$ cat config.mk
export PLATFORM = asap7
export DESIGN_NAME = key_step_counter
export DESIGN_NICKNAME = d
export VERILOG_FILES = /design/src/rtl/key_step_pkg.sv /design/src/rtl/key_debouncer.sv /design/src/rtl/key_step_counter.sv
export SDC_FILE = /design/constraint.sdc
export NUM_CORES = 1
export LEC_CHECK = 0
export BUFFER_PORTS_ARGS = -buffer_cell BUFx2_ASAP7_75t_R
export CORE_MARGIN = 3
export CORE_UTILIZATION = 30
export CORNER = BC
export DETAILED_ROUTE_END_ITERATION = 12
export PLACE_DENSITY_LB_ADDON = 0.12
export SLEW_MARGIN = 40
export SYNTH_ARGS = -nofsm -noshare
export SYNTH_HDL_FRONTEND = slang
export SYNTH_SLANG_ARGS = --single-unit
$ cat constraint.sdc
# times in ps, capacitances in fF
create_clock -name CLOCK_50 -period 720 [get_ports CLOCK_50]
set_clock_uncertainty 10 [all_clocks]
set_input_delay 0 -clock CLOCK_50 [delete_from_list [all_inputs] [get_ports CLOCK_50]]
set_output_delay 0 -clock CLOCK_50 [all_outputs]
set_load 0.5 [all_outputs]
$ cat src/rtl/key_step_pkg.sv
// rtl/key_step_pkg.sv - shared constants and delta helper for the key step counter
package key_step_pkg;

    localparam int KEY_RUN = 0;
    localparam int KEY_INC = 1;
    localparam int KEY_DEC = 2;
    localparam int KEY_CLR = 3;

    localparam int COUNT_W = 8;

    // Two guard bits above the count expose both overflow (bit COUNT_W) and underflow (sign bit).
    function automatic logic [COUNT_W+1:0] step_delta(input logic inc,
                                                      input logic tick,
                                                      input logic dec);
        return {{(COUNT_W+1){1'b0}}, inc} + {{(COUNT_W+1){1'b0}}, tick}
             - {{(COUNT_W+1){1'b0}}, dec};
    endfunction

endpackage

$ cat src/rtl/key_debouncer.sv
// rtl/key_debouncer.sv - two-flop synchroniser, debouncer and press detector for one active-low key
module key_debouncer #(
    parameter int DEBOUNCE_CYCLES = 1000000
) (
    input  logic CLOCK_50,
    input  logic RESET,
    input  logic key_raw,
    output logic press
);

    localparam int CW = (DEBOUNCE_CYCLES > 2) ? $clog2(DEBOUNCE_CYCLES) : 1;
    localparam logic [CW-1:0] CNT_LAST = CW'(DEBOUNCE_CYCLES - 1);

    logic          sync_a;
    logic          sync_b;
    logic          stable;
    logic [CW-1:0] cnt;

    always_ff @(posedge CLOCK_50) begin
        if (RESET) begin
            sync_a <= 1'b1;
            sync_b <= 1'b1;
            stable <= 1'b1;
            cnt    <= '0;
            press  <= 1'b0;
        end else begin
            sync_a <= key_raw;
            sync_b <= sync_a;
            press  <= 1'b0;
            if (sync_b == stable) begin
                cnt <= '0;
            end else if (cnt == CNT_LAST) begin
                // Only the falling (pressed) transition produces a pulse.
                stable <= sync_b;
                cnt    <= '0;
                press  <= ~sync_b;
            end else begin
                cnt <= cnt + CW'(1);
            end
        end
    end

endmodule

$ cat src/rtl/key_step_counter.sv
// rtl/key_step_counter.sv - pushbutton-driven 8-bit step/auto-run counter for the LEDG display
module key_step_counter
    import key_step_pkg::*;
#(
    parameter int DEBOUNCE_CYCLES = 1000000,
    parameter int TICK_CYCLES     = 12500000
) (
    input  logic         CLOCK_50,
    input  logic         RESET,
    input  logic [3:0]   KEY,
    output logic [7:0]   LEDG,
    output logic [1:0]   LEDR
);

    localparam int PW = (TICK_CYCLES > 2) ? $clog2(TICK_CYCLES) : 1;
    localparam logic [PW-1:0] TICK_LAST = PW'(TICK_CYCLES - 1);

    logic [3:0]         press;
    logic               run;
    logic               wrap_flag;
    logic [PW-1:0]      presc;
    logic [COUNT_W-1:0] count;
    logic               tick;
    logic [COUNT_W+1:0] sum;

    for (genvar k = 0; k < 4; k++) begin : g_key
        key_debouncer #(
            .DEBOUNCE_CYCLES(DEBOUNCE_CYCLES)
        ) u_deb (
            .CLOCK_50(CLOCK_50),
            .RESET   (RESET),
            .key_raw (KEY[k]),
            .press   (press[k])
        );
    end

    assign tick = run && (presc == TICK_LAST);

    always_comb begin
        sum = {2'b00, count} + step_delta(press[KEY_INC], tick, press[KEY_DEC]);
    end

    always_ff @(posedge CLOCK_50) begin
        if (RESET) begin
            run       <= 1'b0;
            wrap_flag <= 1'b0;
            presc     <= '0;
            count     <= '0;
        end else begin
            if (press[KEY_RUN]) begin
                run <= ~run;
            end

            if (press[KEY_CLR] || press[KEY_RUN] || !run || tick) begin
                presc <= '0;
            end else begin
                presc <= presc + PW'(1);
            end

            // Clear wins over every other event and never counts as a wrap.
            if (press[KEY_CLR]) begin
                count <= '0;
            end else begin
                count <= sum[COUNT_W-1:0];
                if (|sum[COUNT_W+1:COUNT_W]) begin
                    wrap_flag <= ~wrap_flag;
                end
            end
        end
    end

    assign LEDG = count;
    assign LEDR = {wrap_flag, run};

endmodule

==> qor.yml, run 1 <==
outcome: "complete, no violations"
async_flop_share: 0
grt_pass1_vias: 5224
path_cells: "OR4x1 -> OR5x1 -> OR4x1 -> NAND2x1 -> AND2x2 -> FAx1 -> INVx1 -> AND4x1 -> OR3x1 -> AO22x1 -> XNOR2x2 -> NOR2x1"
cts_tree: "built"
powerDensity_nw_per_um2: 6420
drtIter0Drc: 93
worst_pin_slew_ps: 133
cts_setup_buffers: 0
route.detailed.drc: 0
cts-htree-levels: 4
synthesis.area_um2: 85.9
finalHoldViolCount: 0
crit_path_max_fanout: 8
grt_pass1_wl_mm: 2.40
fin_crit_ps: 371
final_layout_size_suffix_gt1_frac: 0.281
gp_congestion: 0.510
syn_area_per_cell_um2: 0.133
route.vias.total: 5509
grt_start_max_net_pins: 25
synth_top_area_frac: 0.441
holdPathStages: 5
grt_overflow: 0
holdCritPathClass: "in -> reg"
ctsHoldBuffers: 27
fmax_ghz: 2.70
die-area_um2: 525
areaGrowthSynthToFinish_pct: 13.2
cts_buffer_depth: 2
path_class: "reg -> reg"
synth-seq-cells: 130
rows: 61
cts.reportedPaths.clkPinSlew_ps: 12
final_antenna_net_count: 0
wirelength_mm: 1.44
finalPower_uw: 625
clk_latency_ps: 62
cts_sinks: 130
arrival_ps: 411
syn_nets: 651
r2r_start: "presc[18]"
rsz0062_at_grt: "false"
yosysWarnings: 1
synth_area_leader_cell: "DFFHQNx1"
port_buffers: 15
cts_root_buf: "BUFx4"
fp.dieH_um: 22.9
synthCells: 644
cpMaxStageDelayCell: "DFFHQNx1"
grt_use_total: 0.0338
dp_hpwl_mm: 1.01
post_cts_resized: 0
worstSetupEndpointType: "register"
r2r-end: "LEDG[6]"
crit_required_ps: 760
start_kind: "register"
setup_violations: 0
chipWidth_um: 22.9
diodes: 0
cts_made_buffers: 17
holdPathEnd: "g_key[2].u_deb.stable"
rrSetupSlack_ps: 349
nets: 694
cap_viol_max_count: 0
p_leak_uw: 0.0613
yosys_most_used_dff: "DFFHQNx1"
relSlewSlack: 0.586
viasPerCell: 6.70
final_common_cell: "DFFHQNx1"
hp-start: "RESET"
start_util: 0.310
peakVddDrop_mv: 1.75
synth_cell_types: 30
io_pins: 16
coreArea_um2: 277
cpPeakStageDelay_ps: 49
maxSlewViolCount: 0
reg2reg_depth: 12
netlist_top_cells_area: "DFFHQNx1 44%, AND3x1 8.6%, NAND2x1 8.1%, OR2x2 4.7%, OR3x1 4.0%"
routedWlPerCell_um: 1.75
synth-seq-area-share: 0.441
drtPass1Iterations: 3
setup_tns_ps: 0
layout_common_cells: "130 x DFFHQNx1, 84 x AND3x1, 80 x NAND2x1, 48 x INVx1, 46 x OR2x2"
timing.final.crit_share: 0.515
crit_top_cell: "OR4x1"
==> critical path, delay by kind of cell, from the launching register on <==
kind,cells,cell delay [ps]
AO/OA/AOI/OAI,1,18
XOR/XNOR,1,26
flip-flops,1,49
buffers and inverters,1,19
adder cells (fa/ha/maj),1,25
AND/OR/NAND/NOR,8,209
==> power by group <==
group          internal [µW]  leakage, µW  switching, µW  total, µW
Combinational           4.76       0.0346           4.39       9.18
Sequential               273       0.0210          0.981        274
Clock                    219      0.00572            122        341
==> worst max path at each step <==
stage,startpoint,to,slack (ps),depth (start not counted)
after floorplan,presc[20],LEDG[6],373,12
after global placement,presc[20],LEDG[6],359,12
after detailed placement,presc[18],LEDG[6],352,12
after CTS,presc[18],LEDG[6],350,12
after global routing,presc[18],LEDG[6],336,12
final,presc[18],LEDG[6],349,12
==> Yosys cell counts, types with 4 or more instances <==
library cell	count
DFFHQNx1	130
AND3x1	84
NAND2x1	80
INVx1	48
OR2x2	46
OR3x1	39
AND2x2	31
AND4x1	24
OAI21x1	21
XNOR2x2	19
OR4x1	18
OR5x1	18
BUFx2	17
NOR2x1	16
XOR2x2	13
AND5x1	9
AO21x1	6
OA211x2	6
OA21x2	5
NOR3x1	4
==> final cells by class <==
| class | count | area, µm² |
|---|---|---|
| Clock buffer | 25 | 5.45 |
| Sequential cell | 130 | 37.9 |
| Inverter | 48 | 2.10 |
| Multi-Input combinational cell | 448 | 44.6 |
| Fill cell | 1275 | 180 |
| Timing Repair Buffer | 42 | 3.06 |
| Tap cell | 122 | 3.56 |
| Clock inverter | 7 | 0.627 |
==> routing by layer <==
metal / vias to the layer above / routed length, µm / global-route usage
M3: 143 / 682 / 0.0643
M4: 23 / 69 / 0.0130
M2: 3032 / 663 / 0.0776
M1: 2311 / - / -
M5: 0 / 26 / 0.00936
M7: - / 0 / 0
M6: 0 / 0 / 0
==> per-stage QoR <==
stage	hold WS, ps	instances	worst slack, ps	utilization	area, µm²
2_1_floorplan	-5.45	644	373	-	85.9
6_report	0.508	822	349	0.351	97.3
3_3_place_gp	7.51	763	359	0.322	89.2
3_5_place_dp	7.25	763	352	0.322	89.2
4_1_cts	0.236	822	350	0.351	97.3
5_1_grt	0.443	822	336	0.351	97.3
==> sequential cells by signal, summed over array words and instances, names as in the netlist <==
register	flops
LEDG	8
g_key.u_deb.cnt	80
g_key.u_deb.press	4
g_key.u_deb.stable	4
g_key.u_deb.sync_a	4
g_key.u_deb.sync_b	4
presc	24
run	1
wrap_flag	1
==> cell families (layout without fill, tap and decap cells) <==
kind of cell	count (synthesis)	count (layout)	share of synthesized area
XOR/XNOR	32	32	0.0598
buffers and inverters	66	122	0.0399
AND/OR/NAND/NOR	373	373	0.402
adder cells (fa/ha/maj)	1	1	0.00238
AO/OA/AOI/OAI	42	42	0.0550
flip-flops	130	130	0.441
Note: power is estimated with default switching activity, not from simulation.
==> run 2: changes to the inputs <==
--- a/config.mk
+++ b/config.mk
@@ -5,6 +5,7 @@
 export SDC_FILE = /design/constraint.sdc
 export NUM_CORES = 1
 export LEC_CHECK = 0
+export ABC_AREA = 1
 export BUFFER_PORTS_ARGS = -buffer_cell BUFx2_ASAP7_75t_R
 export CORE_MARGIN = 3
 export CORE_UTILIZATION = 30
==> constraint.sdc (replaced) <==
# times in ps, capacitances in fF
create_clock -name CLOCK_50 -period 375 [get_ports CLOCK_50]
set_clock_uncertainty 10 [all_clocks]
set_input_delay 0 -clock CLOCK_50 [delete_from_list [all_inputs] [get_ports CLOCK_50]]
set_output_delay 0 -clock CLOCK_50 [all_outputs]
set_load 0.5 [all_outputs]
==> run 2 against run 1 <==
Sequential power grew 92%. Largest cell class unchanged. Highest routed layer unchanged. Die area grew 12%. Critical path type unchanged. Non-clock buffer count grew 4.
==> qor.yml, run 2 <==
outcome: "complete, no violations"
cp.buffers_inverters: 2
cts_made_buffers: 17
final_area_um2: 111
switching_share: 0.220
use_m4: 0.0114
crit_required_ps: 419
port_buffers: 15
layout_common_cells: "146 x INVx1, 130 x DFFHQNx1, 110 x NAND2x1, 85 x AND3x1, 78 x NOR2x1"
cts_buffer_depth: 2
largest_reg_flops: 80
nets: 876
cts.reportedPaths.clkPinSlew_ps: 13
coreArea_um2: 323
finalHoldViolCount: 0
peakVddDrop_mv: 3.49
routedWlPerCell_um: 1.61
final_common_cell: "INVx1"
grt_overflow: 0
power_frac_seq: 0.463
synth_cell_types: 34
yosysMostFrequentCell: "INVx1"
timing.final.crit_share: 0.816
cpPeakStageDelay_ps: 67
p_leak_uw: 0.0672
largest-register: "g_key.u_deb.cnt"
p_int_uw: 886
path_delay_family: "compound AO/OA/AOI/OAI gates"
maxSlewViolCount: 0
path_cells: "AND2x4 -> NAND2x2 -> NOR2x1 -> NAND2x1 -> OAI21x1 -> BUFx3 -> XOR2x1 -> NAND2x1 -> OAI21x1 -> AOI21x1 -> AOI21x1 -> NAND3x1 -> AOI21x1 -> BUFx2"
fmax_ghz: 3.27
fin_crit_ps: 306
async_flop_share: 0
syn_area_per_cell_um2: 0.121
cap_viol_max_count: 0
grt_pass1_vias: 5888
power.share.clock: 0.519
syn_nets: 828
synth-seq-area-share: 0.381
yosysWarnings: 1
rows: 66
cts-htree-levels: 4
route.detailed.drc: 0
holdCritPathClass: "in -> reg"
path_class: "reg -> reg"
gp_congestion: 0.521
top_usage_layer: "M2"
crit_top_cell: "AOI21x1"
setup_tns_ps: 0
worst_pin_slew_ps: 86.7
synth-seq-cells: 130
route.vias.total: 6028
io_pins: 16
use_m3: 0.0704
dp_hpwl_mm: 1.21
drtPass1Iterations: 4
grt_use_total: 0.0350
final_layout_size_suffix_gt1_frac: 0.226
grt_pass1_wl_mm: 2.73
fillCellCount: 1564
final_antenna_net_count: 0
die-area_um2: 586
clk_latency_ps: 62
pre_cts_slack_ps: 70.6
cts_tree: "built"
cpMaxStageDelayCell: "DFFHQNx1"
setup_violations: 0
areaGrowthSynthToFinish_pct: 11.2
worstSetupEndpointType: "register"
chipWidth_um: 24.2
dpl_cell_area_um2: 103
cts_sinks: 130
crit_path_max_fanout: 12
dp.cells: 954
diodes: 0
use_m2: 0.0784
rrSetupSlack_ps: 69
grt_start_max_net_pins: 17
synth_area_leader_cell: "DFFHQNx1"
arrival_ps: 350
fin_cells: 1014
setup_ws_ps: 69.0
cts_root_buf: "BUFx4"
powerDensity_nw_per_um2: 10300
start_util: 0.307
netlist_top_cells_area: "DFFHQNx1 38%, NAND2x1 9.7%, AND3x1 7.5%, NOR2x1 6.9%, INVx1 6.4%"
start_kind: "register"
fp.dieH_um: 24.2
p_sw_uw: 251
rsz0062_at_grt: "false"
synthCells: 821
relSlewSlack: 0.729
viasPerCell: 5.94
drtIter0Drc: 81
yosys_most_used_dff: "DFFHQNx1"
synthesis.area_um2: 99.4
wirelength_mm: 1.63
synth_top_area_frac: 0.381
synth_commonest_cells: "146 x INVx1, 130 x DFFHQNx1, 110 x NAND2x1"
combinationalPowerShare: 0.018
## run 2: changes by cell type after synthesis, moves of 10 or more
| cell | delta |
|---|---|
| AND4x1 | -12 |
| AO21x1 | +25 |
| AOI21x1 | +25 |
| INVx1 | +98 |
| NAND2x1 | +30 |
| NAND2x2 | +15 |
| NAND3x1 | +10 |
| NOR2x1 | +62 |
| NOR2x2 | +15 |
| OA21x2 | +28 |
| OR2x2 | -38 |
| OR3x1 | -37 |
| OR5x1 | -17 |
| XNOR2x2 | -14 |
## run 2: power groups by stage
stage | Clock [µW] | Sequential (µW) | Combinational, µW
after floorplan | 0 | 543 | 12.0
after global placement | 0 | 543 | 14.5
after detailed placement | 0 | 543 | 14.4
after CTS | 600 | 527 | 20.4
after global routing | 620 | 526 | 21.5
final | 590 | 527 | 20.1
## run 2: layer usage
layer	vias to the layer above	wire, µm	share of wire
M1	2682	-	-
M2	3222	729	0.45
M3	95	815	0.50
M4	29	52	0.032
M5	0	31	0.019
M6	0	0	0
M7	-	0	0
## run 2: metrics by stage
stage	total power, µW	utilization	hold slack, ps
4_1_cts	1150	0.342	0.722
3_3_place_gp	558	0.319	7.91
5_1_grt	1170	0.342	3.49
2_1_floorplan	555	-	-5.45
6_report	1140	0.342	3.90
3_5_place_dp	558	0.319	7.66
## run 2: layout make-up
class	instances	area (µm²)	share of cell area
multi-input combinational	524	53.3	0.482
sequential	130	37.9	0.343
inverter	150	6.63	0.0600
clock buffer	23	4.53	0.0410
tap	132	3.85	0.0348
timing repair buffer	46	3.40	0.0307
clock inverter	9	1.01	0.00910
## run 2: tightest hold or removal path: stages
cell and delay (ps):
BUFx2 10, BUFx2 11, BUFx2 11, BUFx2 13, NOR2x1 15, OA21x2 16, OA21x2 11
## run 2: logic make-up (layout without fill, tap and decap cells)
logic type | count (synthesis) | count (layout) | share of synthesized area
AO/OA/AOI/OAI | 116 | 116 | 0.123
adder cells (fa/ha/maj) | 1 | 1 | 0.00205
XOR/XNOR | 16 | 16 | 0.0261
flip-flops | 130 | 130 | 0.381
buffers and inverters | 167 | 228 | 0.0829
AND/OR/NAND/NOR | 391 | 391 | 0.384
## run 2: worst paths after layout
kind                                             from                     to  cells after the start
worst max-delay path                         presc[9]              wrap_flag                     14
worst min-delay path                            RESET                LEDG[2]                      7
worst max register to register               presc[9]              wrap_flag                     14
worst min register to register  g_key[3].u_deb.sync_a  g_key[3].u_deb.sync_b                      1
## run 2: what timing repair did
action	4_1_cts	5_1_grt
setup buffers	0	0
endpoints found under the setup margin	0	0
hold endpoints to repair	35	0
hold buffers	28	0
resized for setup	0	0
==> run 3: changes to the inputs <==
--- a/config.mk
+++ b/config.mk
@@ -5,7 +5,7 @@
 export SDC_FILE = /design/constraint.sdc
 export NUM_CORES = 1
 export LEC_CHECK = 0
-export ABC_AREA = 1
+export ABC_AREA = 0
 export BUFFER_PORTS_ARGS = -buffer_cell BUFx2_ASAP7_75t_R
 export CORE_MARGIN = 3
 export CORE_UTILIZATION = 30
==> constraint.sdc (replaced) <==
# times in ps, capacitances in fF
create_clock -name CLOCK_50 -period 304 [get_ports CLOCK_50]
set_clock_uncertainty 10 [all_clocks]
set_input_delay 0 -clock CLOCK_50 [delete_from_list [all_inputs] [get_ports CLOCK_50]]
set_output_delay 0 -clock CLOCK_50 [all_outputs]
set_load 0.5 [all_outputs]
==> run 3 against run 2 <==
The run now ends with setup timing unresolved. Final area fell by 7.3%. Critical path depth fell by 3. Sequential cell count did not move. Worst hold slack got worse by 1.1 ps. Power rose by 26%. Global-route usage fell by 0.060 points. Non-clock buffer count rose by 58. Sequential power rose by 23%. Clock power rose by 30%. Register-to-register slack got worse by 69 ps. Cell count fell by 13%. Utilization rose by 2.7 points.
==> qor.yml, run 3 (synthesis gave the netlist of run 1 again) <==
route.vias.total: 5704
p_int_uw: 1130
holdCritPathClass: "in -> reg"
port_buffers: 15
cts_buffer_depth: 2
cts_root_buf: "BUFx4"
chipWidth_um: 22.9
setup_violations: 1
grt_pass1_vias: 5508
switching_share: 0.211
largest-register: "g_key.u_deb.cnt"
final_common_cell: "DFFHQNx1"
clk_latency_ps: 62
areaGrowthSynthToFinish_pct: 19.3
die-area_um2: 525
cts_tree: "built"
grt_use_total: 0.0344
p_sw_uw: 303
cts.reportedPaths.clkPinSlew_ps: 11
route.detailed.drc: 0
cts-htree-levels: 4
wirelength_mm: 1.49
peakVddDrop_mv: 4.27
path_class: "reg -> reg"
grt_pass1_wl_mm: 2.47
io_pins: 16
worstSetupEndpointType: "register"
final_layout_size_suffix_gt1_frac: 0.344
routedWlPerCell_um: 1.68
timing.final.crit_share: 1.00
p_leak_uw: 0.0703
fmax_ghz: 3.29
power_frac_seq: 0.452
relSlewSlack: 0.699
diodes: 0
cts_made_buffers: 17
drtPass1Iterations: 4
rrSetupSlack_ps: -0.4
finalHoldViolCount: 0
drtIter0Drc: 84
combinationalPowerShare: 0.016
power.share.clock: 0.532
fin_crit_ps: 304
arrival_ps: 348
setup_ws_ps: -0.390
maxSlewViolCount: 0
crit_path_max_fanout: 3
final_antenna_net_count: 0
whs_ps: 2.75
largest_reg_flops: 80
viasPerCell: 6.45
rsz0062_at_grt: "true"
nets: 756
gp_congestion: 0.504
grt_overflow: 0
worst_pin_slew_ps: 96.3
outcome: "finished, violations left"
layout_common_cells: "129 x DFFHQNx1, 84 x AND3x1, 79 x NAND2x1, 62 x BUFx3, 48 x INVx1"
dp_hpwl_mm: 1.09
crit_required_ps: 347
cap_viol_max_count: 0
violations: "setup timing"
start_util: 0.310
fp.dieH_um: 22.9
setup_tns_ps: -0.390
cts_sinks: 130
rows: 61
coreArea_um2: 277
grt_start_max_net_pins: 20
powerDensity_nw_per_um2: 14000
start_kind: "register"
run 3: metal layers:
metal / wire length, µm / global-route usage / vias to the layer above
M3: 737 / 0.0697 / 134
M4: 68 / 0.0129 / 22
M2: 657 / 0.0753 / 3113
M7: 0 / 0 / -
M6: 0 / 0 / 0
M5: 21 / 0.00883 / 0
M1: - / - / 2435
run 3: cell type report:
class,count,area (µm²)
Sequential cell,130,37.9
Clock inverter,7,0.671
Tap cell,122,3.56
Timing Repair Buffer,104,8.49
Fill cell,1301,175
Inverter,48,2.10
Clock buffer,25,5.06
Multi-Input combinational cell,448,44.7
run 3: path summary, 6_finish.rpt:
path,startpoint,endpoint,cells past startpoint
worst max-delay path,presc[7],wrap_flag,11
worst min-delay path,KEY[3],g_key[3].u_deb.sync_a,7
worst max register to register,presc[7],wrap_flag,11
worst min register to register,g_key[1].u_deb.sync_a,g_key[1].u_deb.sync_b,1
run 3: through the flow:
| stage | instances | total power, µW | setup WS [ps] | cell area (µm²) | util |
|---|---|---|---|---|---|
| 2_1_floorplan | 644 | 683 | -31.9 | 86.1 | - |
| 5_1_grt | 884 | 1470 | -8.45 | 102 | 0.369 |
| 3_3_place_gp | 824 | 686 | -9.09 | 94.7 | 0.341 |
| 4_1_cts | 884 | 1450 | 0.198 | 102 | 0.369 |
| 6_report | 884 | 1440 | -0.390 | 102 | 0.369 |
| 3_5_place_dp | 824 | 686 | -9.21 | 94.7 | 0.341 |
run 3: worst max-delay path, cell delays in order, from the launching register on:
cell and delay [ps]:
DFFHQNx1 40, AND4x1 26, AND4x1 24, AND4x2 27, XNOR2x2 26, OR2x2 19, FAx1 24, AND5x1 33
OA21x2 16, OA21x2 16, XNOR2x2 20, AND2x2 14
run 3: what timing repair did:
item,4_1_cts,5_1_grt
endpoints found under the hold margin,36,0
hold buffers,27,0
endpoints found under the setup margin,3,3
pin swaps,14,2
setup buffers,1,0
resized for setup,0,0
run 3: power by group through the flow:
stage | registers, µW | logic, µW | clock network, µW
after floorplan | 670 | 12.6 | 0
after global placement | 670 | 16.2 | 0
after detailed placement | 670 | 16.2 | 0
after CTS | 650 | 23.6 | 776
after global routing | 649 | 24.5 | 798
final | 650 | 23.2 | 765
